[src/rtl/result_writeback_pkg.sv]
// Shared definitions for the result writeback stage: FSM encoding,
// opCode field positions and ZNC flag bit indices.
package result_writeback_pkg;

    typedef enum logic [1:0] {
        IDLE = 2'd0,
        WR_A = 2'd1,
        WR_B = 2'd2
    } wb_state_t;

    // opCode field layout
    localparam int CLASS_HI = 15;
    localparam int CLASS_LO = 14;
    localparam int FUPD_BIT = 12;
    localparam int RD_HI    = 11;
    localparam int RD_LO    = 8;

    localparam logic [1:0] CLASS_DUAL = 2'b10;

    // ZNC flag ordering {Z,N,C}
    localparam int Z_IDX = 2;
    localparam int N_IDX = 1;
    localparam int C_IDX = 0;

    // True when the instruction class produces both an A and a B result
    function automatic logic is_dual(input logic [15:0] op);
        return (op[CLASS_HI:CLASS_LO] == CLASS_DUAL);
    endfunction

endpackage

[src/rtl/result_writeback_if.sv]
// Decoder-to-writeback handshake plus register-file write port and flags.
interface result_writeback_if #(
    parameter int DATA_W = 16,
    parameter int ADDR_W = 4
);
    logic              flush;
    logic              in_valid;
    logic              in_ready;
    logic [15:0]       opCode;
    logic [DATA_W-1:0] A_in;
    logic [DATA_W-1:0] B_in;
    logic [2:0]        ZNC_in;
    logic              rf_we;
    logic [ADDR_W-1:0] rf_waddr;
    logic [DATA_W-1:0] rf_wdata;
    logic [2:0]        flags;
    logic              busy;

    // Upstream decoder / register-file observer side
    modport master (
        output flush, in_valid, opCode, A_in, B_in, ZNC_in,
        input  in_ready, rf_we, rf_waddr, rf_wdata, flags, busy
    );

    // Writeback stage side
    modport slave (
        input  flush, in_valid, opCode, A_in, B_in, ZNC_in,
        output in_ready, rf_we, rf_waddr, rf_wdata, flags, busy
    );
endinterface

[src/rtl/result_writeback.sv]
// Writeback stage: holds one op, writes A (and B for dual-result ops) to
// the register file through a single port, and owns the ZNC flag register.
module result_writeback
    import result_writeback_pkg::*;
#(
    parameter int DATA_W = 16,
    parameter int ADDR_W = 4
) (
    input  logic               clk,
    input  logic               reset,
    result_writeback_if.slave  bus
);

    wb_state_t         r_state;
    wb_state_t         w_state_next;

    logic [ADDR_W-1:0] r_rd;
    logic              r_dual;
    logic              r_fupd;
    logic [DATA_W-1:0] r_a;
    logic [DATA_W-1:0] r_b;
    logic [2:0]        r_znc;
    logic [2:0]        r_flags;

    logic              w_in_ready;
    logic              w_accept;
    logic              w_commit;
    logic              w_we;
    logic [ADDR_W-1:0] w_waddr;
    logic [DATA_W-1:0] w_wdata;

    // opCode bits that carry no meaning for writeback
    logic              w_unused_opcode_bits;
    assign w_unused_opcode_bits = ^{bus.opCode[13], bus.opCode[7:0]};

    // State register
    always_ff @(posedge clk or posedge reset) begin
        if (reset) begin
            r_state <= IDLE;
        end else begin
            r_state <= w_state_next;
        end
    end

    // Write-port outputs, handshake and next state; flush only redirects
    // the next state and blocks acceptance, the current write still happens
    always_comb begin
        w_state_next = r_state;
        w_in_ready   = 1'b0;
        w_commit     = 1'b0;
        w_we         = 1'b0;
        w_waddr      = '0;
        w_wdata      = '0;
        w_accept     = 1'b0;

        case (r_state)
            IDLE: begin
                w_in_ready = 1'b1;
            end
            WR_A: begin
                w_we    = 1'b1;
                w_waddr = r_rd;
                w_wdata = r_a;
                if (!r_dual) begin
                    w_in_ready = 1'b1;
                    w_commit   = 1'b1;
                end
            end
            WR_B: begin
                w_we       = 1'b1;
                w_waddr    = r_rd + ADDR_W'(1);  // rd = max wraps to 0
                w_wdata    = r_b;
                w_in_ready = 1'b1;
                w_commit   = 1'b1;
            end
            default: ;
        endcase

        if (bus.flush) begin
            w_in_ready = 1'b0;
        end
        w_accept = bus.in_valid && w_in_ready;

        if (bus.flush) begin
            w_state_next = IDLE;
        end else begin
            case (r_state)
                IDLE:    w_state_next = w_accept ? WR_A : IDLE;
                WR_A:    w_state_next = r_dual ? WR_B : (w_accept ? WR_A : IDLE);
                WR_B:    w_state_next = w_accept ? WR_A : IDLE;
                default: w_state_next = IDLE;
            endcase
        end
    end

    // Hold registers load on accept; a commit in the same cycle already
    // consumed the old contents through the combinational write port
    always_ff @(posedge clk or posedge reset) begin
        if (reset) begin
            r_rd   <= '0;
            r_dual <= 1'b0;
            r_fupd <= 1'b0;
            r_a    <= '0;
            r_b    <= '0;
            r_znc  <= '0;
        end else if (w_accept) begin
            r_rd   <= ADDR_W'(bus.opCode[RD_HI:RD_LO]);
            r_dual <= is_dual(bus.opCode);
            r_fupd <= bus.opCode[FUPD_BIT];
            r_a    <= bus.A_in;
            r_b    <= bus.B_in;
            r_znc  <= {bus.ZNC_in[Z_IDX], bus.ZNC_in[N_IDX], bus.ZNC_in[C_IDX]};
        end
    end

    // Architectural flags update at the end of an unflushed commit cycle
    always_ff @(posedge clk or posedge reset) begin
        if (reset) begin
            r_flags <= 3'b000;
        end else if (w_commit && !bus.flush && r_fupd) begin
            r_flags <= r_znc;
        end
    end

    assign bus.in_ready = w_in_ready;
    assign bus.rf_we    = w_we;
    assign bus.rf_waddr = w_waddr;
    assign bus.rf_wdata = w_wdata;
    assign bus.flags    = r_flags;
    assign bus.busy     = (r_state != IDLE);

endmodule

[src/flat_wrapper.sv]
// flat-port wrapper written by rule: the top's interface ports become plain ports
module result_writeback_flat import result_writeback_pkg::*;
#(
    parameter int DATA_W = 16,
    parameter int ADDR_W = 4
)
  (clk, reset, bus_flush, bus_in_valid, bus_opCode, bus_A_in, bus_B_in, bus_ZNC_in, bus_in_ready, bus_rf_we, bus_rf_waddr, bus_rf_wdata, bus_flags, bus_busy);
  result_writeback_if #(.DATA_W(DATA_W), .ADDR_W(ADDR_W)) bus_i ();
  input  logic clk;
  input  logic reset;
  input wire logic [$bits(bus_i.flush)-1:0] bus_flush;
  input wire logic [$bits(bus_i.in_valid)-1:0] bus_in_valid;
  input wire logic [$bits(bus_i.opCode)-1:0] bus_opCode;
  input wire logic [$bits(bus_i.A_in)-1:0] bus_A_in;
  input wire logic [$bits(bus_i.B_in)-1:0] bus_B_in;
  input wire logic [$bits(bus_i.ZNC_in)-1:0] bus_ZNC_in;
  output wire logic [$bits(bus_i.in_ready)-1:0] bus_in_ready;
  output wire logic [$bits(bus_i.rf_we)-1:0] bus_rf_we;
  output wire logic [$bits(bus_i.rf_waddr)-1:0] bus_rf_waddr;
  output wire logic [$bits(bus_i.rf_wdata)-1:0] bus_rf_wdata;
  output wire logic [$bits(bus_i.flags)-1:0] bus_flags;
  output wire logic [$bits(bus_i.busy)-1:0] bus_busy;
  assign bus_i.flush = bus_flush;
  assign bus_i.in_valid = bus_in_valid;
  assign bus_i.opCode = bus_opCode;
  assign bus_i.A_in = bus_A_in;
  assign bus_i.B_in = bus_B_in;
  assign bus_i.ZNC_in = bus_ZNC_in;
  assign bus_in_ready = bus_i.in_ready;
  assign bus_rf_we = bus_i.rf_we;
  assign bus_rf_waddr = bus_i.rf_waddr;
  assign bus_rf_wdata = bus_i.rf_wdata;
  assign bus_flags = bus_i.flags;
  assign bus_busy = bus_i.busy;
  result_writeback #(.DATA_W(DATA_W), .ADDR_W(ADDR_W)) u_core (.clk(clk), .reset(reset), .bus(bus_i));
endmodule
[config.mk]
export PLATFORM = ihp-sg13g2
export DESIGN_NAME = result_writeback_flat
export DESIGN_NICKNAME = d
export VERILOG_FILES = /design/src/rtl/result_writeback_pkg.sv /design/src/rtl/result_writeback_if.sv /design/src/rtl/result_writeback.sv /design/src/flat_wrapper.sv
export SDC_FILE = /design/constraint.sdc
export NUM_CORES = 1
export LEC_CHECK = 0
export ABC_AREA = 1
export BUFFER_PORTS_ARGS = -buffer_cell sg13g2_buf_2
export CAP_MARGIN = 10
export CORE_ASPECT_RATIO = 1.5
export CORE_MARGIN = 22
export CORE_UTILIZATION = 40
export CTS_BUF_LIST = sg13g2_buf_4
export DETAILED_ROUTE_END_ITERATION = 8
export PLACE_DENSITY = 0.65
export SLEW_MARGIN = 20
export SYNTH_ARGS = -nofsm -noshare
export SYNTH_HDL_FRONTEND = slang
export SYNTH_SLANG_ARGS = --single-unit
[constraint.sdc]
create_clock -name clk -period 3.85 [get_ports clk]
set_clock_uncertainty 0.2 [all_clocks]
set_input_delay 0.385 -clock clk [delete_from_list [all_inputs] [get_ports clk]]
set_output_delay 0.385 -clock clk [all_outputs]
set_load 0.02 [all_outputs]
[ihp-sg13g2_excerpts/config.mk]
# Some lines of ihp-sg13g2/config.mk
# The design's config.mk overrides what is set with ?=.
export DONT_USE_CELLS += \
sg13g2_lgcp_1 \
sg13g2_sighold \
sg13g2_slgcp_1 \
sg13g2_dfrbp_2
export IO_PLACER_V ?= Metal2
export IO_PLACER_H ?= Metal3
export CORE_MARGIN ?= 17.5
export PLACE_DENSITY ?= 0.65
export MIN_ROUTING_LAYER    ?= Metal2
export MAX_ROUTING_LAYER    ?= Metal5
[ihp-sg13g2_excerpts/tech.lef]
# Some lines of ihp-sg13g2/lef/sg13g2_tech.lef
LAYER Metal1
  TYPE ROUTING ;
  DIRECTION HORIZONTAL ;
  PITCH 0.42 ;
  WIDTH 0.16 ;
END Metal1
LAYER Metal2
  TYPE ROUTING ;
  DIRECTION VERTICAL ;
  PITCH 0.48 ;
  WIDTH 0.20 ;
END Metal2
LAYER Metal3
  TYPE ROUTING ;
  DIRECTION HORIZONTAL ;
  PITCH 0.42 ;
  WIDTH 0.20 ;
END Metal3
LAYER Metal4
  TYPE ROUTING ;
  DIRECTION VERTICAL ;
  PITCH 0.48 ;
  WIDTH 0.20 ;
END Metal4
LAYER Metal5
  TYPE ROUTING ;
  DIRECTION HORIZONTAL ;
  PITCH 0.42 ;
  WIDTH 0.20 ;
END Metal5
# Some lines of ihp-sg13g2/lef/sg13g2_stdcell.lef
SITE CoreSite
  CLASS CORE ;
  SIZE 0.48 BY 3.78 ;
END CoreSite
[ihp-sg13g2_excerpts/setRC.tcl]
# Some lines of ihp-sg13g2/setRC.tcl
# Resistance in kohm and capacitance in pF, per um of wire. Final timing uses extracted values instead.
set_layer_rc -layer Metal2 -resistance 2.53519E-03 -capacitance 1.69121E-04
set_layer_rc -layer Metal3 -resistance 1.54329E-03 -capacitance 1.82832E-04
set_layer_rc -layer Metal4 -resistance 6.31424E-04 -capacitance 1.66454E-04
set_layer_rc -layer Metal5 -resistance 6.84051E-04 -capacitance 8.57431E-05
set_wire_rc -signal -resistance 2.07259E-03 -capacitance 1.73072E-04
set_wire_rc -clock -resistance 2.48603E-03 -capacitance 1.44812E-04
[ihp-sg13g2_excerpts/cells.lib]
/* An excerpt, not the whole library; the values are those that the flow read. Cells: for some kinds
   of gate, the type with the most total area after synthesis (run 1). Some cells of the worst setup
   path after synthesis (run 1) are included. Delay tables are given for some arcs of that path, cut
   to the rows and columns near its slews and loads. The other tables are samples, cut to their
   first index points. Everything else is left out. */
/* ihp-sg13g2/lib/sg13g2_stdcell_typ_1p20V_25C.lib */
library (sg13g2_stdcell_typ_1p20V_25C) {
  delay_model : table_lookup;
  capacitive_load_unit (1,pf);
  leakage_power_unit : "1pW";
  time_unit : "1ns";
  voltage_unit : "1V";
  nom_temperature : 25;
  nom_voltage : 1.2;
  operating_conditions (sg13g2_stdcell_typ_1p20V_25C) {
    process : 1;
    temperature : 25;
    voltage : 1.2;
  }
  lu_table_template (TIMING_DELAY_7x7ds1) {
    variable_1 : input_net_transition;
    variable_2 : total_output_net_capacitance;
  }
  power_lut_template (passive_POWER_7x1ds1) {
    variable_1 : input_transition_time;
  }
  cell (sg13g2_dfrbpq_1) {
    area : 48.9888;
    cell_leakage_power : 510.516;
    pin (Q) {
      direction : "output";
      function : "IQ";
      timing () {
        related_pin : "CLK";
        timing_sense : non_unate;
        timing_type : rising_edge;
        cell_fall (TIMING_DELAY_7x7ds1) {
          index_1 ("0.0186, 0.0966");
          index_2 ("0.001, 0.0234, 0.039");
          values ( \
            "0.154285, 0.209118, 0.243731", \
            "0.191894, 0.246853, 0.281603" \
          );
        }
      }
    }
    pin (CLK) {
      direction : "input";
      capacitance : 0.00276968;
      internal_power () {
        rise_power (passive_POWER_7x1ds1) {
          index_1 ("0.0186, 0.0966");
          values ( \
            "0.0110468, 0.0106605" \
          );
        }
      }
    }
    pin (D) {
      direction : "input";
      capacitance : 0.00141962;
    }
    pin (RESET_B) {
      direction : "input";
      capacitance : 0.00508666;
    }
    ff (IQ,IQN) {
      clear : "RESET_B'";
      clocked_on : "CLK";
      next_state : "D";
    }
  }
  cell (sg13g2_inv_1) {
    area : 5.4432;
    cell_leakage_power : 63.0032;
    pin (Y) {
      direction : "output";
      function : "!(A)";
      timing () {
        related_pin : "A";
        timing_sense : negative_unate;
        timing_type : combinational;
        cell_rise (TIMING_DELAY_7x7ds1) {
          index_1 ("0.0186, 0.0966");
          index_2 ("0.001, 0.0234, 0.039, 0.0648");
          values ( \
            "0.0205647, 0.0848969, 0.128137, 0.199515", \
            "0.0398334, 0.127379, 0.172342, 0.243951" \
          );
        }
      }
    }
    pin (A) {
      direction : "input";
      capacitance : 0.00286745;
    }
  }
  cell (sg13g2_nand2_1) {
    area : 7.2576;
    cell_leakage_power : 81.2456;
    pin (Y) {
      direction : "output";
      function : "!(A*B)";
      timing () {
        related_pin : "A";
        timing_sense : negative_unate;
        timing_type : combinational;
        cell_fall (TIMING_DELAY_7x7ds1) {
          index_1 ("0.0966, 0.174");
          index_2 ("0.001, 0.0234");
          values ( \
            "0.0529312, 0.165599", \
            "0.0657727, 0.201198" \
          );
        }
      }
    }
    pin (A) {
      direction : "input";
      capacitance : 0.00288593;
    }
    pin (B) {
      direction : "input";
      capacitance : 0.00297812;
    }
  }
  cell (sg13g2_nand2_2) {
    area : 10.8864;
    pin (Y) {
      direction : "output";
      function : "!(A*B)";
      timing () {
        related_pin : "A";
        timing_sense : negative_unate;
        timing_type : combinational;
        cell_fall (TIMING_DELAY_7x7ds1) {
          index_1 ("0.0186, 0.0966");
          index_2 ("0.001, 0.0468, 0.078");
          values ( \
            "0.027759, 0.128487, 0.194985", \
            "0.0486642, 0.169885, 0.237191" \
          );
        }
      }
    }
    pin (A) {
      direction : "input";
      capacitance : 0.00559162;
    }
    pin (B) {
      direction : "input";
      capacitance : 0.00571313;
    }
  }
  cell (sg13g2_nor2_1) {
    area : 7.2576;
    pin (Y) {
      direction : "output";
      function : "!(A+B)";
      timing () {
        related_pin : "B";
        timing_sense : negative_unate;
        timing_type : combinational;
        cell_rise (TIMING_DELAY_7x7ds1) {
          index_1 ("0.0186, 0.0966");
          index_2 ("0.001, 0.0234");
          values ( \
            "0.0354437, 0.167884", \
            "0.0583183, 0.203188" \
          );
        }
      }
    }
    pin (A) {
      direction : "input";
      capacitance : 0.00304068;
    }
    pin (B) {
      direction : "input";
      capacitance : 0.00291906;
    }
  }
  cell (sg13g2_nor2b_1) {
    area : 9.072;
    pin (Y) {
      direction : "output";
      function : "!(A+!B_N)";
      timing () {
        related_pin : "B_N";
        timing_sense : positive_unate;
        timing_type : combinational;
        cell_fall (TIMING_DELAY_7x7ds1) {
          index_1 ("0.0966, 0.174, 0.3294");
          index_2 ("0.001, 0.0234");
          values ( \
            "0.0923238, 0.147495", \
            "0.113054, 0.169206", \
            "0.141796, 0.200574" \
          );
        }
      }
    }
    pin (A) {
      direction : "input";
      capacitance : 0.00292348;
    }
    pin (B_N) {
      direction : "input";
      capacitance : 0.00226593;
    }
  }
  cell (sg13g2_o21ai_1) {
    area : 9.072;
    cell_leakage_power : 126.64;
    pin (Y) {
      direction : "output";
      function : "!((A1+A2)*B1)";
    }
    pin (A1) {
      direction : "input";
      capacitance : 0.00337155;
    }
    pin (A2) {
      direction : "input";
      capacitance : 0.0033406;
    }
    pin (B1) {
      direction : "input";
      capacitance : 0.00320963;
    }
  }
}
# Word level (Yosys, flattened, before mapping)
# Cells that the tools add are included.
dict set report totals {
  latch_bits 0
  inputBits 55
  word_cells 31
  regBits 46
  ram_bits 0
  mem_bits_ro 0
  n_memories 0
  out_inout_bits 26
}
dict set report op_classes {
  n_bitwise 0
  shifts 0
  magnitude_cmp 0
  n_div 0
  n_mul 0
  add_sub_neg 1
  reduce_logical 8
  n_eq_ne 3
  muxes 11
}
# cell count
set op_table {}
lappend op_table {{$pmux 16 s2} 1}
lappend op_table {{$pmux 4 s2} 1}
lappend op_table {{$add 4x1->4 const B} 1}
lappend op_table {{$eq 2x2->1 const B} 2}
lappend op_table {{$mux 1} 4}
lappend op_table {{$mux 2} 2}
lappend op_table {{$pmux 1 s2} 2}
lappend op_table {{$pmux 2 s2} 1}
lappend op_table {{$reduce_or 2->1} 2}
lappend op_table {{$logic_and 1x1->1} 3}
lappend op_table {{$eq 2x1->1 const B} 1}
lappend op_table {{$logic_not 2->1} 1}
lappend op_table {{$reduce_bool 2->1} 1}
lappend op_table {{$logic_not 1->1} 1}

# Longest topological paths before layout
# Gate-level depths: netlist (run 1).
dict set report depth {
  ltp_word 9
  mapped_depth 7
}

# Least setup slack after synthesis (run 1)
# No wires, ideal clock.
dict set report synth_path {
  path_kind {register to output}
  from {reg u_core.r_state[0]}
  to {out bus_rf_waddr[1]}
  stages_incl_launch_ff 7
  slack_ns 2.470
  path_buffers 0
  arrival_time_ns 0.795
  path_cell_list {dfrbpq_1 > inv_1 > nand2_2 > nor2b_1 > inv_1 > nand2_1 > nor2_1}
}
dict set report synth_via {
  elab_chain_len 2
}
# element line_no
set synth_rtl {}
lappend synth_rtl {{start: declaration} result_writeback.sv:14} ;# wb_state_t r_state;
lappend synth_rtl {{start signal: assignment} result_writeback.sv:41} ;# r_state <= w_state_next;
lappend synth_rtl {{$eq 2x2->1 or $eq 2x1->1 (tied branches)} result_writeback.sv:56} ;# case (r_state)
lappend synth_rtl {{$pmux 4 s2 *} result_writeback.sv:56}
lappend synth_rtl {{end: declaration} flat_wrapper.sv:19} ;# output wire logic [$bits(bus_i.rf_waddr)-1:0] bus_rf_waddr;
# Mark *: on every way between the ends. The rest lies on a longest branch, timed or not.

# Worst setup path in the final report (run 1)
dict set report layout_path {
  from {reg u_core.r_state[1]}
  to {reg u_core.r_a[6]}
}
dict set report layout_via {
  elab_chain_len 5
}
# element line_no
set layout_rtl {}
lappend layout_rtl {{$eq 2x2->1 or $logic_not 2->1 (tied branches)} result_writeback.sv:56}
lappend layout_rtl {{$reduce_or 2->1 (no source line)} n/a}
lappend layout_rtl {{$pmux 1 s2 *} result_writeback.sv:56}
lappend layout_rtl {{$mux 1 *} result_writeback.sv:79} ;# if (bus.flush) begin
lappend layout_rtl {{$logic_and 1x1->1 *} result_writeback.sv:82} ;# w_accept = bus.in_valid && w_in_ready;
lappend layout_rtl {{end signal: assignment} result_writeback.sv:110} ;# r_a <= bus.A_in;
lappend layout_rtl {{end: declaration} result_writeback.sv:20} ;# logic [DATA_W-1:0] r_a;
# Marks and branches as above.
# A chain may end at the register's enable or synchronous reset.

# Use of the excerpt's cells after synthesis (run 1)
# cell count total_area_um2
set synth_cell_usage {}
lappend synth_cell_usage {dfrbpq_1 46 2253.5}
lappend synth_cell_usage {nand2_1 111 805.6}
lappend synth_cell_usage {o21ai_1 18 163.3}
lappend synth_cell_usage {inv_1 24 130.6}
lappend synth_cell_usage {nor2b_1 3 27.2}
lappend synth_cell_usage {nor2_1 3 21.8}
lappend synth_cell_usage {nand2_2 1 10.9}
lappend synth_cell_usage {{types not in the excerpt (11)} 75 758.4}
lappend synth_cell_usage {total 281 4171.3}

# Worst setup path after synthesis (run 1), arc by arc
# No wires, ideal clock.
dict set report synth_launch {
  path_kind {register to output}
  launch_clock_arrival_ns 0.0000
}
# cell arc edge_in_out in_slew_ns fanout load_pF arc_delay_ns out_arrival_ns
set synth_arcs {}
lappend synth_arcs {dfrbpq_1 {CLK to Q} {rise to fall} 0.0000 3 0.0090 0.1649 0.1649}
lappend synth_arcs {inv_1 {A to Y} {fall to rise} 0.0374 4 0.0175 0.0768 0.2416}
lappend synth_arcs {nand2_2 {A to Y} {rise to fall} 0.0804 10 0.0294 0.1168 0.3585}
lappend synth_arcs {nor2b_1 {B_N to Y} {fall to fall} 0.1040 2 0.0056 0.1057 0.4642}
lappend synth_arcs {inv_1 {A to Y} {fall to rise} 0.0466 3 0.0255 0.1059 0.5701}
lappend synth_arcs {nand2_1 {A to Y} {rise to fall} 0.1122 1 0.0028 0.0652 0.6353}
lappend synth_arcs {nor2_1 {B to Y} {fall to rise} 0.0462 1 0.0200 0.1596 0.7949}
dict set report synth_path_end {
  arrival_time_ns 0.7949
  required_ns 3.2650
  slack_ns 2.4701
}

==> metrics.md, run 1 <==
| Metric | Value |
|---|---|
| Drt wl/cell | `24.7 um` |
| Max-Cap Viols | `0` |
| Metal4 wire len | `around 81 um` |
| Final Max Tran Viols | `0` |
| Status | `finished, final reports clean` |
| GR Util All Layers | `just over 6%` |
| Initial antenna violation count | `0` |
| Max-fanout violation count | `0` |
| Peak Freq | `515 MHz` |
| CTS buffer count | `9` |
| Slew HR | `approximately 85%` |
| Setup repair bufs after CTS | `0` |
| Critical path peak fanout | `8` |
| Final RePlAce weighted congestion | `between 0.5 and 0.6` |
| Clock-pin slew on the worst setup and hold paths | `around 0.04 ns` |
| I/O Buffers | `71` |
| First-pass GRT wire length | `~15000 um` |
| Setup_tns | `0 ns` |
| Core area | `10000 um^2` |
| WP data required | `3.77 ns` |
| CP Capture Type | `flip-flop` |
| Max stage delay on crit path | `0.39 ns` |
| Hold Path Class | `flip-flop to flip-flop` |
| Clk buf depth | `2` |
| DRC Markers | `0` |
| Largest net degree at the start of global routing | `9` |
| Area grow syn2layout | `20.1%` |
| Vias after detailed routing | `roughly 2.1k` |
| Wl on Metal2 | `around 5100 um` |
| CTS tree | `done` |
| ANT cells | `0` |
| Unrepaired setup endpoints after global routing | `no` |
| Die Ht | `~170 um` |
| TritonCTS sink count | `46` |
| Startpoint types | `flip-flop` |
| Register area share after synthesis | `between 50 and 60%` |
| Worst skew pair latency | `0.23 ns` |
| Critical path, cell by cell | `o21ai_1, nand3_1, buf_1, buf_1, buf_1, nand2_1, nand2_1` |
| Count of cell types in the netlist | `18` |
| Commonest non-fill, non-tap cells in the layout | `nand2_1 (111), buf_2 (71), dfrbpq_1 (46)` |
| Share of cells above drive strength 1 | `between 20 and 25%` |
| Crit path arrival time | `1.86 ns` |
| Total Routed Length | `just over 9000 um` |
| Post-cts resize count | `0` |
| Cts hold-fix bufs | `0` |
| Gr ovfl total | `0` |
| Starting Density | `between 40 and 50%` |
| Cell taking the most area after synthesis | `dfrbpq_1` |
| Min cycle time layout | `a little under 2 ns` |
| Max VDD drop | `2.22 mV` |
| Clk root buf | `buf_4` |
| Endpoints failing setup | `0` |
| YS warnings | `1` |
| Cells after Synth | `between 200 and 300` |
| Ports | `just over 80` |
| Final core occ | `49.9%` |
| Tap Count | `0` |
| Post-synth net total | `about 340` |
| Full die area | `approximately 22000 um^2` |
| Fin nets | `430` |
| Commonest non-fill, non-tap cell in the layout | `nand2_1` |
| Initial DRT Pass Iterations | `5` |
| Synth Cell Area | `about 4200 um^2` |
| Pwr per Cell Area | `~220 nW/um^2` |
| Synth top area share | `54.0%` |
| # H-tree levels | `3` |
| DRT iter0 DRCs | `75` |
| Metal3 wire len | `4100 um` |
| Row count | `32` |
| Post-synthesis register bit count | `between 40 and 50` |
| Chip width | `between 100 and 150 um` |
| Synth area leaders | `dfrbpq_1 (54%), nand2_1 (19%), nand4_1 (11%)` |
| WS Path Type | `flip-flop to flip-flop` |
| Fin crit share | `50.4%` |
| Crit-path most repeated cell | `buf_1` |
| Dpl hpwl | `7510 um` |
| Fillers | `617` |
| Antenna Nets Post-Route | `0` |
| Leak | `~0.33 uW` |
| Slowest CP cell | `nand3_1` |
| Vias in the first global route | `2244` |
| Fin. Hold Viols | `0` |
| Vias/cell | `5.51` |
| Worst-Margin Slew | `about 0.39 ns` |
| Post-synthesis area per instance | `roughly 15 um^2` |
==> flip-flops by register name, indices dropped and copies added, names as in the netlist <==
name	cells
u_core.bus.flags	3
u_core.r_a	16
u_core.r_b	16
u_core.r_dual	1
u_core.r_fupd	1
u_core.r_rd	4
u_core.r_state	2
u_core.r_znc	3
==> cell usage after synthesis <==
library cell and count:
buf_2 2, nor2_2 1, o21ai_1 18, nand2_2 1, inv_1 24, nand2b_1 2, and2_1 1, a21oi_1 1
and3_1 1, nor2b_1 3, nor4_1 1, buf_4 4, nand2_1 111, buf_1 15, nor2_1 3, dfrbpq_1 46
nand3_1 5, nand4_1 42
==> critical path, delay by kind of cell, from the launching register on <==
family	cells	cell delay, ns
AO/OA/AOI/OAI	1	0.34
buffers and inverters	3	0.57
AND/OR/NAND/NOR	3	0.50
flip-flops	1	0.22
==> report_power, final <==
group	internal (uW)	total [uW]	switching, uW
Combinational	57.9	140	82.4
Clock	87.4	191	103
Sequential	728	751	22.9
Total	874	1080	208
==> area by class of cell <==
type                            count  area [um^2]  area share (%)
Sequential cell                    46         2250            45.0
Multi-Input combinational cell    190         1600            32.0
Timing Repair Buffer              104          884            17.6
Clock buffer                        9          131            2.61
Inverter                           24          131            2.61
Clock inverter                      2         10.9           0.217
==> through the flow <==
step / instance area [um^2] / hold slack, ns / power [uW] / std cells / setup slack, ns
after floorplan: 4170 / 0.0632 / 841 / 281 / 2.25
after global placement: 4870 / 0.0746 / 898 / 364 / 1.93
after detailed placement: 4870 / 0.0774 / 902 / 364 / 1.89
after CTS: 5010 / 0.0905 / 1090 / 375 / 1.89
after global routing: 5010 / 0.0859 / 1130 / 375 / 1.67
final: 5010 / 0.0855 / 1080 / 375 / 1.91
==> per-layer routing <==
layer	track usage [%]	share of wire, %	up-vias
Metal3	9.59	44	12
Metal5	0	0	-
Metal1	-	-	1145
Metal4	0	0.87	0
Metal2	16.1	55	909
==> kinds of logic (layout without fill, tap and decap cells) <==
group                  count (synthesis)  after routing  share of synthesized area, %
AND/OR/NAND/NOR                      171            171                          34.3
flip-flops                            46             46                          54.0
buffers and inverters                 45            139                          7.57
AO/OA/AOI/OAI                         19             19                          4.13
==> final timing paths <==
path,from,end,slack [ns],cells past startpoint
hold / removal,u_core.bus.flags[0]$_DFFE_PP0P_,u_core.bus.flags[0]$_DFFE_PP0P_,0.09,2
min in group asynchronous,reset,u_core.r_b[1]$_DFFE_PP0P_,0.33,2
setup reg to reg,u_core.r_state[1]$_DFF_PP0_,u_core.r_a[6]$_DFFE_PP0P_,1.91,7
max in group asynchronous,reset,u_core.r_rd[0]$_DFFE_PP0P_,2.60,4
hold reg to reg,u_core.bus.flags[0]$_DFFE_PP0P_,u_core.bus.flags[0]$_DFFE_PP0P_,0.09,2
setup / recovery,u_core.r_state[1]$_DFF_PP0_,u_core.r_a[6]$_DFFE_PP0P_,1.91,7
(Power assumes the default switching activity.)
==> run 2, diff against run 1 <==
Settings changed: ABC_AREA 1 to 0, PLACE_DENSITY 0.65 to 0.69.
Clock period 3.85 ns to 1.7 ns, I/O delays scaled along.
==> run 2 against run 1 <==
- highest routed layer unchanged
- clock power up 120%
- critical path depth fell by 1
- largest power group unchanged
- utilization up 5.0 points
- wire length fell by 9.7%
- critical path type is now flip-flop to output pin
- cell area increased by 7.5%
- setup slack got worse by 1.8 ns
- critical endpoint is now bus_rf_waddr[2]
- register-to-register slack got worse by 1.6 ns
==> metrics.md, run 2 <==
| Metric | Value |
|---|---|
| Status | `finished, final reports clean` |
| Unrepaired setup endpoints after global routing | `no` |
| Wl on Metal2 | `~4900 um` |
| Final core occ | `54.9%` |
| Share of cells above drive strength 1 | `roughly 29%` |
| Reg2Reg Setup Slack | `approximately 0.27 ns` |
| Max VDD drop | `between 4 and 5 mV` |
| Row count | `32` |
| WP data required | `1.33 ns` |
| Worst hold path endpoint | `u_core.r_dual$_DFFE_PP0P_` |
| CP Capture Type | `output pin` |
| Tap Count | `0` |
| Ports | `approximately 80` |
| Drt wl/cell | `~26 um` |
| Peak Freq | `around 640 MHz` |
| Synth area leaders | `dfrbpq_1 (57%), mux2_1 (17%), a22oi_1 (4.9%)` |
| TritonCTS sink count | `46` |
| ANT cells | `0` |
| Post-synth net total | `234` |
| Worst skew pair latency | `between 0.2 and 0.25 ns` |
| Worst R2R Start | `u_core.r_state[1]$_DFF_PP0_` |
| Final RePlAce weighted congestion | `0.539` |
| Setup_tns | `0 ns` |
| Largest registers | `u_core.r_a (16), u_core.r_b (16), u_core.r_rd (4)` |
| Leak | `about 0.32 uW` |
| Most numerous cell in the Yosys netlist | `dfrbpq_1` |
| Cells after Synth | `around 180` |
| Min cycle time layout | `between 1.5 and 2 ns` |
| CTS tree | `done` |
| WS Path Type | `flip-flop to output pin` |
| Gr ovfl total | `0` |
| Post-synthesis area per instance | `approximately 22 um^2` |
| Simple-Gate Fraction of Synth Area | `6.25%` |
| CTS buffer count | `9` |
| Starting Density | `roughly two fifths` |
| Setup repair bufs after CTS | `0` |
| Initial DRT Pass Iterations | `4` |
| Synth cell count leaders | `dfrbpq_1 (46), mux2_1 (38), inv_1 (22)` |
| R2r endpoint | `u_core.r_a[0]$_DFFE_PP0P_` |
| Crit path arrival time | `approximately 1.2 ns` |
| Area of the multi-input gates | `between 1000 and 1500 um^2` |
| DRC Markers | `0` |
| Metal4 wire len | `305 um` |
| Hold Startpoint | `bus_in_valid` |
| Antenna Nets Post-Route | `0` |
| Count of cell types in the netlist | `24` |
| Largest net degree at the start of global routing | `9` |
| Commonest non-fill, non-tap cells in the layout | `buf_2 (79), dfrbpq_1 (46), dlygate4sd3_1 (43)` |
| Clock-pin slew on the worst setup and hold paths | `~0.04 ns` |
| Area grow syn2layout | `35.3%` |
| Sequential cell area | `2250 um^2` |
| Endpoints failing setup | `0` |
| Post-synthesis xor/xnor area fraction | `less than 1%` |
| Critical path peak fanout | `8` |
| Core area | `9810 um^2` |
| GR Util All Layers | `5.80%` |
| Vias in the first global route | `1874` |
| Compound-Gate Fraction of Synth Area | `under 10%` |
| I/O Buffers | `a little over 70` |
| Commonest non-fill, non-tap cell in the layout | `buf_2` |
| Metal3 wire len | `around 3100 um` |
| R2R cell count | `5` |
| Post-synthesis mux area share | `a little under a fifth` |
| Fin nets | `around 370` |
| YS warnings | `1` |
| Post-synth top flop | `dfrbpq_1` |
| Max-Cap Viols | `0` |
| Post-synthesis register bit count | `46` |
| Slew HR | `approximately nine tenths` |
| Register area share after synthesis | `56.6%` |
| Hold Path Class | `input port to flip-flop` |
| Total power | `~2500 uW` |
| Final Max Tran Viols | `0` |
| Cell taking the most area after synthesis | `dfrbpq_1` |
| Hold Path Depth | `4` |
| Total Routed Length | `around 8400 um` |
| Vias after detailed routing | `about 1.8k` |
| First-pass GRT wire length | `13000 um` |
| Max-fanout violation count | `0` |
| Fin crit share | `between 90% and 100%` |
| Startpoint types | `flip-flop` |
| Vias/cell | `5.59` |
| Dpl hpwl | `6310 um` |
| Pwr per Cell Area | `473 nW/um^2` |
| Worst-Margin Slew | `0.259 ns` |
| Largest family of logic cells by synthesized area | `multiplexers` |
| Synth Cell Area | `roughly 4000 um^2` |
| Fin. Hold Viols | `0` |
| Chip width | `roughly 130 um` |
| Full die area | `20800 um^2` |
| # H-tree levels | `3` |
| Die Ht | `roughly 170 um` |
| Synth top area share | `a little under three fifths` |
| Clk root buf | `buf_4` |
| Fillers | `544` |
| Initial antenna violation count | `0` |
| DRT iter0 DRCs | `between 80 and 90` |
| Clk buf depth | `2` |
-- run 2: layout make-up --
type	instances	share of cell area [%]
inverters	22	2.22
repair buffers	136	28.2
clock inverters	2	0.202
multi-input cells	101	25.1
clock buffers	9	2.43
flip-flops and latches	46	41.8
-- run 2: worst max path at each step --
| stage | from | endpoint | slack (ns) | depth (start not counted) |
|---|---|---|---|---|
| floorplan | reset | u_core.bus.flags[0]$_DFFE_PP0P_ | 0.32 | 1 |
| global placement | u_core.r_state[0]$_DFF_PP0_ | bus_rf_waddr[2] | 0.25 | 6 |
| detailed placement | u_core.r_state[0]$_DFF_PP0_ | bus_rf_waddr[2] | 0.25 | 6 |
| CTS | u_core.r_state[1]$_DFF_PP0_ | bus_rf_waddr[3] | 0.07 | 5 |
| global route | u_core.r_state[1]$_DFF_PP0_ | bus_rf_wdata[14] | 0.03 | 5 |
| finish | u_core.r_state[0]$_DFF_PP0_ | bus_rf_waddr[2] | 0.15 | 6 |
-- run 2: logic make-up after synthesis --
group / Yosys count
AOI/OAI and AO/OA: 31
xor gates and xnor gates: 2
buffers and inverters: 32
DFF: 46
muxes: 40
and+or+nand+nor: 28
-- run 2: power breakdown --
part | internal (uW) | total [uW] | switching, uW
sequential | 1660 | 1730 | 68.8
combinational | 240 | 396 | 156
clock | 198 | 420 | 222
-- run 2: what timing repair did --
item	CTS	global route
gates resized for setup	1	3
pin swaps	0	0
hold endpoints to repair	42	0
gates cloned	0	0
setup endpoints to repair	5	7
hold buffers	43	0
-- run 2: metal layers --
layer	vias up	part of all wire [%]	track usage [%]
Metal5	-	0	0
Metal4	0	3.6	0.0446
Metal3	38	38	7.55
Metal2	797	59	16.7
Metal1	930	-	-
-- run 2: critical path, cell delays in order, from the launching register on --
cell and delay, ns:
dfrbpq_1 0.26, inv_1 0.12, nor2_2 0.15, buf_2 0.17
a22oi_1 0.09, inv_1 0.05, buf_2 0.10
-- run 2: metrics by stage --
step	area, um^2	cells	setup slack, ns	hold slack [ns]
finish	5390	316	0.147	0.0177
global route	5390	316	0.0264	0.0194
CTS	5380	316	0.0696	0.00768
detailed placement	4530	262	0.249	0.0821
global placement	4530	262	0.245	0.0732
floorplan	3980	179	0.319	0.0281
==> run 3, diff against run 2 <==
Settings changed: CELL_PAD_IN_SITES_DETAIL_PLACEMENT set to 1, CELL_PAD_IN_SITES_GLOBAL_PLACEMENT set to 2, CORE_UTILIZATION 40 to 32, PLACE_DENSITY 0.69 to not set, PLACE_DENSITY_LB_ADDON set to 0.1.
==> run 3 against run 2 <==
- critical path depth unchanged
- highest routed layer unchanged
- fmax down 0.61%
- cell area up 0.30%
- largest cell class unchanged
- largest power group unchanged
==> metrics.md, run 3 (synthesis gave the netlist of run 2 again) <==
| Metric | Value |
|---|---|
| Hold Startpoint | `bus_in_valid` |
| Share of cells above drive strength 1 | `~29%` |
| Clock-pin slew on the worst setup and hold paths | `approximately 0.040 ns` |
| DRT iter0 DRCs | `62` |
| Clk root buf | `buf_4` |
| WS Path Type | `flip-flop to output pin` |
| Full die area | `24400 um^2` |
| Antenna Nets Post-Route | `0` |
| Commonest non-fill, non-tap cells in the layout | `buf_2 (76), dfrbpq_1 (46), dlygate4sd3_1 (43)` |
| Setup repair bufs after CTS | `0` |
| Tap Count | `0` |
| Largest registers | `u_core.r_a (16), u_core.r_b (16), u_core.r_rd (4)` |
| # H-tree levels | `3` |
| Chip width | `roughly 140 um` |
| Crit path arrival time | `1.19 ns` |
| Area of the multi-input gates | `1350 um^2` |
| Metal3 wire len | `3760 um` |
| Worst-Margin Slew | `0.218 ns` |
| GR Util All Layers | `5.26%` |
| Max stage delay on crit path | `between 0.2 and 0.25 ns` |
| Hold Path Class | `input port to flip-flop` |
| Total Routed Length | `around 8800 um` |
| Vias after detailed routing | `1675` |
| Largest net degree at the start of global routing | `9` |
| Worst Setup SP | `u_core.r_state[0]$_DFF_PP0_` |
| ANT cells | `0` |
| Metal4 wire len | `around 8 um` |
| Fillers | `800` |
| Core area | `around 12000 um^2` |
| Family with the most delay on the worst path | `buffers and inverters` |
| Unrepaired setup endpoints after global routing | `no` |
| Setup_tns | `0 ns` |
| DRC Markers | `0` |
| Bufs and invs on worst path | `3` |
| Vias/cell | `between 5 and 6` |
| Starting Density | `about 33%` |
| Worst R2R Start | `u_core.r_state[0]$_DFF_PP0_` |
| Min cycle time layout | `1.56 ns` |
| Initial DRT Pass Iterations | `4` |
| CTS buffer count | `9` |
| TritonCTS sink count | `46` |
| CP Capture Type | `output pin` |
| Sequential cell area | `between 2000 and 2500 um^2` |
| Area grow syn2layout | `35.8%` |
| Die Ht | `181 um` |
| Leak | `~0.43 uW` |
| Peak Freq | `640 MHz` |
| WP data required | `between 1 and 1.5 ns` |
| Row count | `35` |
| Critical path, cell by cell | `buf_1, nor2b_1, buf_1, a21o_1, a21o_1, buf_2` |
| Clk buf depth | `2` |
| Max VDD drop | `2.65 mV` |
| Pwr per Cell Area | `about 470 nW/um^2` |
| Worst skew pair latency | `between 0.2 and 0.25 ns` |
| Max-Cap Viols | `0` |
| Status | `finished, final reports clean` |
| Drt wl/cell | `between 20 and 30 um` |
| Fin nets | `372` |
| Critical path peak fanout | `6` |
| Dpl hpwl | `around 6900 um` |
| Fin. Hold Viols | `0` |
| Ports | `between 80 and 90` |
| Vias in the first global route | `a little over 2k` |
| Final RePlAce weighted congestion | `0.523` |
| Slew HR | `91.3%` |
| Placed instance count | `263` |
| Fin crit share | `91.9%` |
| Slowest CP cell | `dfrbpq_1` |
| First-pass GRT wire length | `between 10000 and 15000 um` |
| Startpoint types | `flip-flop` |
| Final Max Tran Viols | `0` |
| Wl on Metal2 | `~5000 um` |
| Commonest non-fill, non-tap cell in the layout | `buf_2` |
| CTS tree | `done` |
| Endpoints failing setup | `0` |
| Initial antenna violation count | `0` |
| Gr ovfl total | `0` |
| I/O Buffers | `between 70 and 80` |
| Post-route insts no fill | `about 320` |
| Max-fanout violation count | `0` |
run 3: cell types whose count changed in the layout (fill, tap and decap cells not counted):
| cell | previous run | this run |
|---|---|---|
| buf_2 | 79 | 76 |
| buf_4 | 9 | 11 |
| buf_1 | 14 | 16 |
run 3: metal layers:
metal   track usage [%]  share of wire, %  up-vias
Metal2             13.3                57      736
Metal1                -                 -      931
Metal5                0                 0        -
Metal3             8.21                43        8
Metal4                0             0.091        0
run 3: cell type report:
type / count / share of cell area [%]
clock buffers: 9 / 2.42
clock inverters: 2 / 0.202
inverters: 22 / 2.22
multi-input cells: 101 / 25.0
flip-flops and latches: 46 / 41.7
repair buffers: 137 / 28.5
run 3: final timing paths:
| path | end | slack, ns | depth (start not counted) |
|---|---|---|---|
| max | bus_rf_waddr[3] | 0.14 | 6 |
| max in group asynchronous | u_core.bus.flags[2]$_DFFE_PP0P_ | 0.76 | 4 |
| min | u_core.r_dual$_DFFE_PP0P_ | 0.02 | 4 |
| max reg2reg | u_core.r_b[8]$_DFFE_PP0P_ | 0.37 | 5 |
| min in group asynchronous | u_core.r_b[15]$_DFFE_PP0P_ | 0.10 | 2 |
| min reg2reg | u_core.bus.flags[2]$_DFFE_PP0P_ | 0.09 | 2 |
run 3: metrics by stage:
stage          hold slack [ns]  util [%]  setup WS [ns]  total power [uW]  instance area [um^2]
2_1_floorplan           0.0281         -          0.319              1970                  3980
3_3_place_gp            0.0736      37.9          0.226              2080                  4550
3_5_place_dp            0.0789      37.9          0.261              2090                  4550
4_1_cts                 0.0184      44.9        0.00139              2580                  5390
5_1_grt                 0.0326      45.0         0.0114              2660                  5400
6_report                0.0202      45.0          0.137              2550                  5400
run 3: what timing repair did:
action	in CTS	in global routing
endpoints found under the setup margin	0	14
resized for setup	0	3
endpoints found under the hold margin	42	0
hold buffers	43	0
run 3: power breakdown:
group / total [uW] / switching [uW] / internal (uW)
clock: 429 / 230 / 198
sequential: 1730 / 66.3 / 1660
combinational: 396 / 155 / 241
run 3: tightest hold or removal path, delay by kind of cell:
family                 cells  cell delay, ns
buffers and inverters      1            0.06
AND/OR/NAND/NOR            1            0.05
AO/OA/AOI/OAI              2            0.11
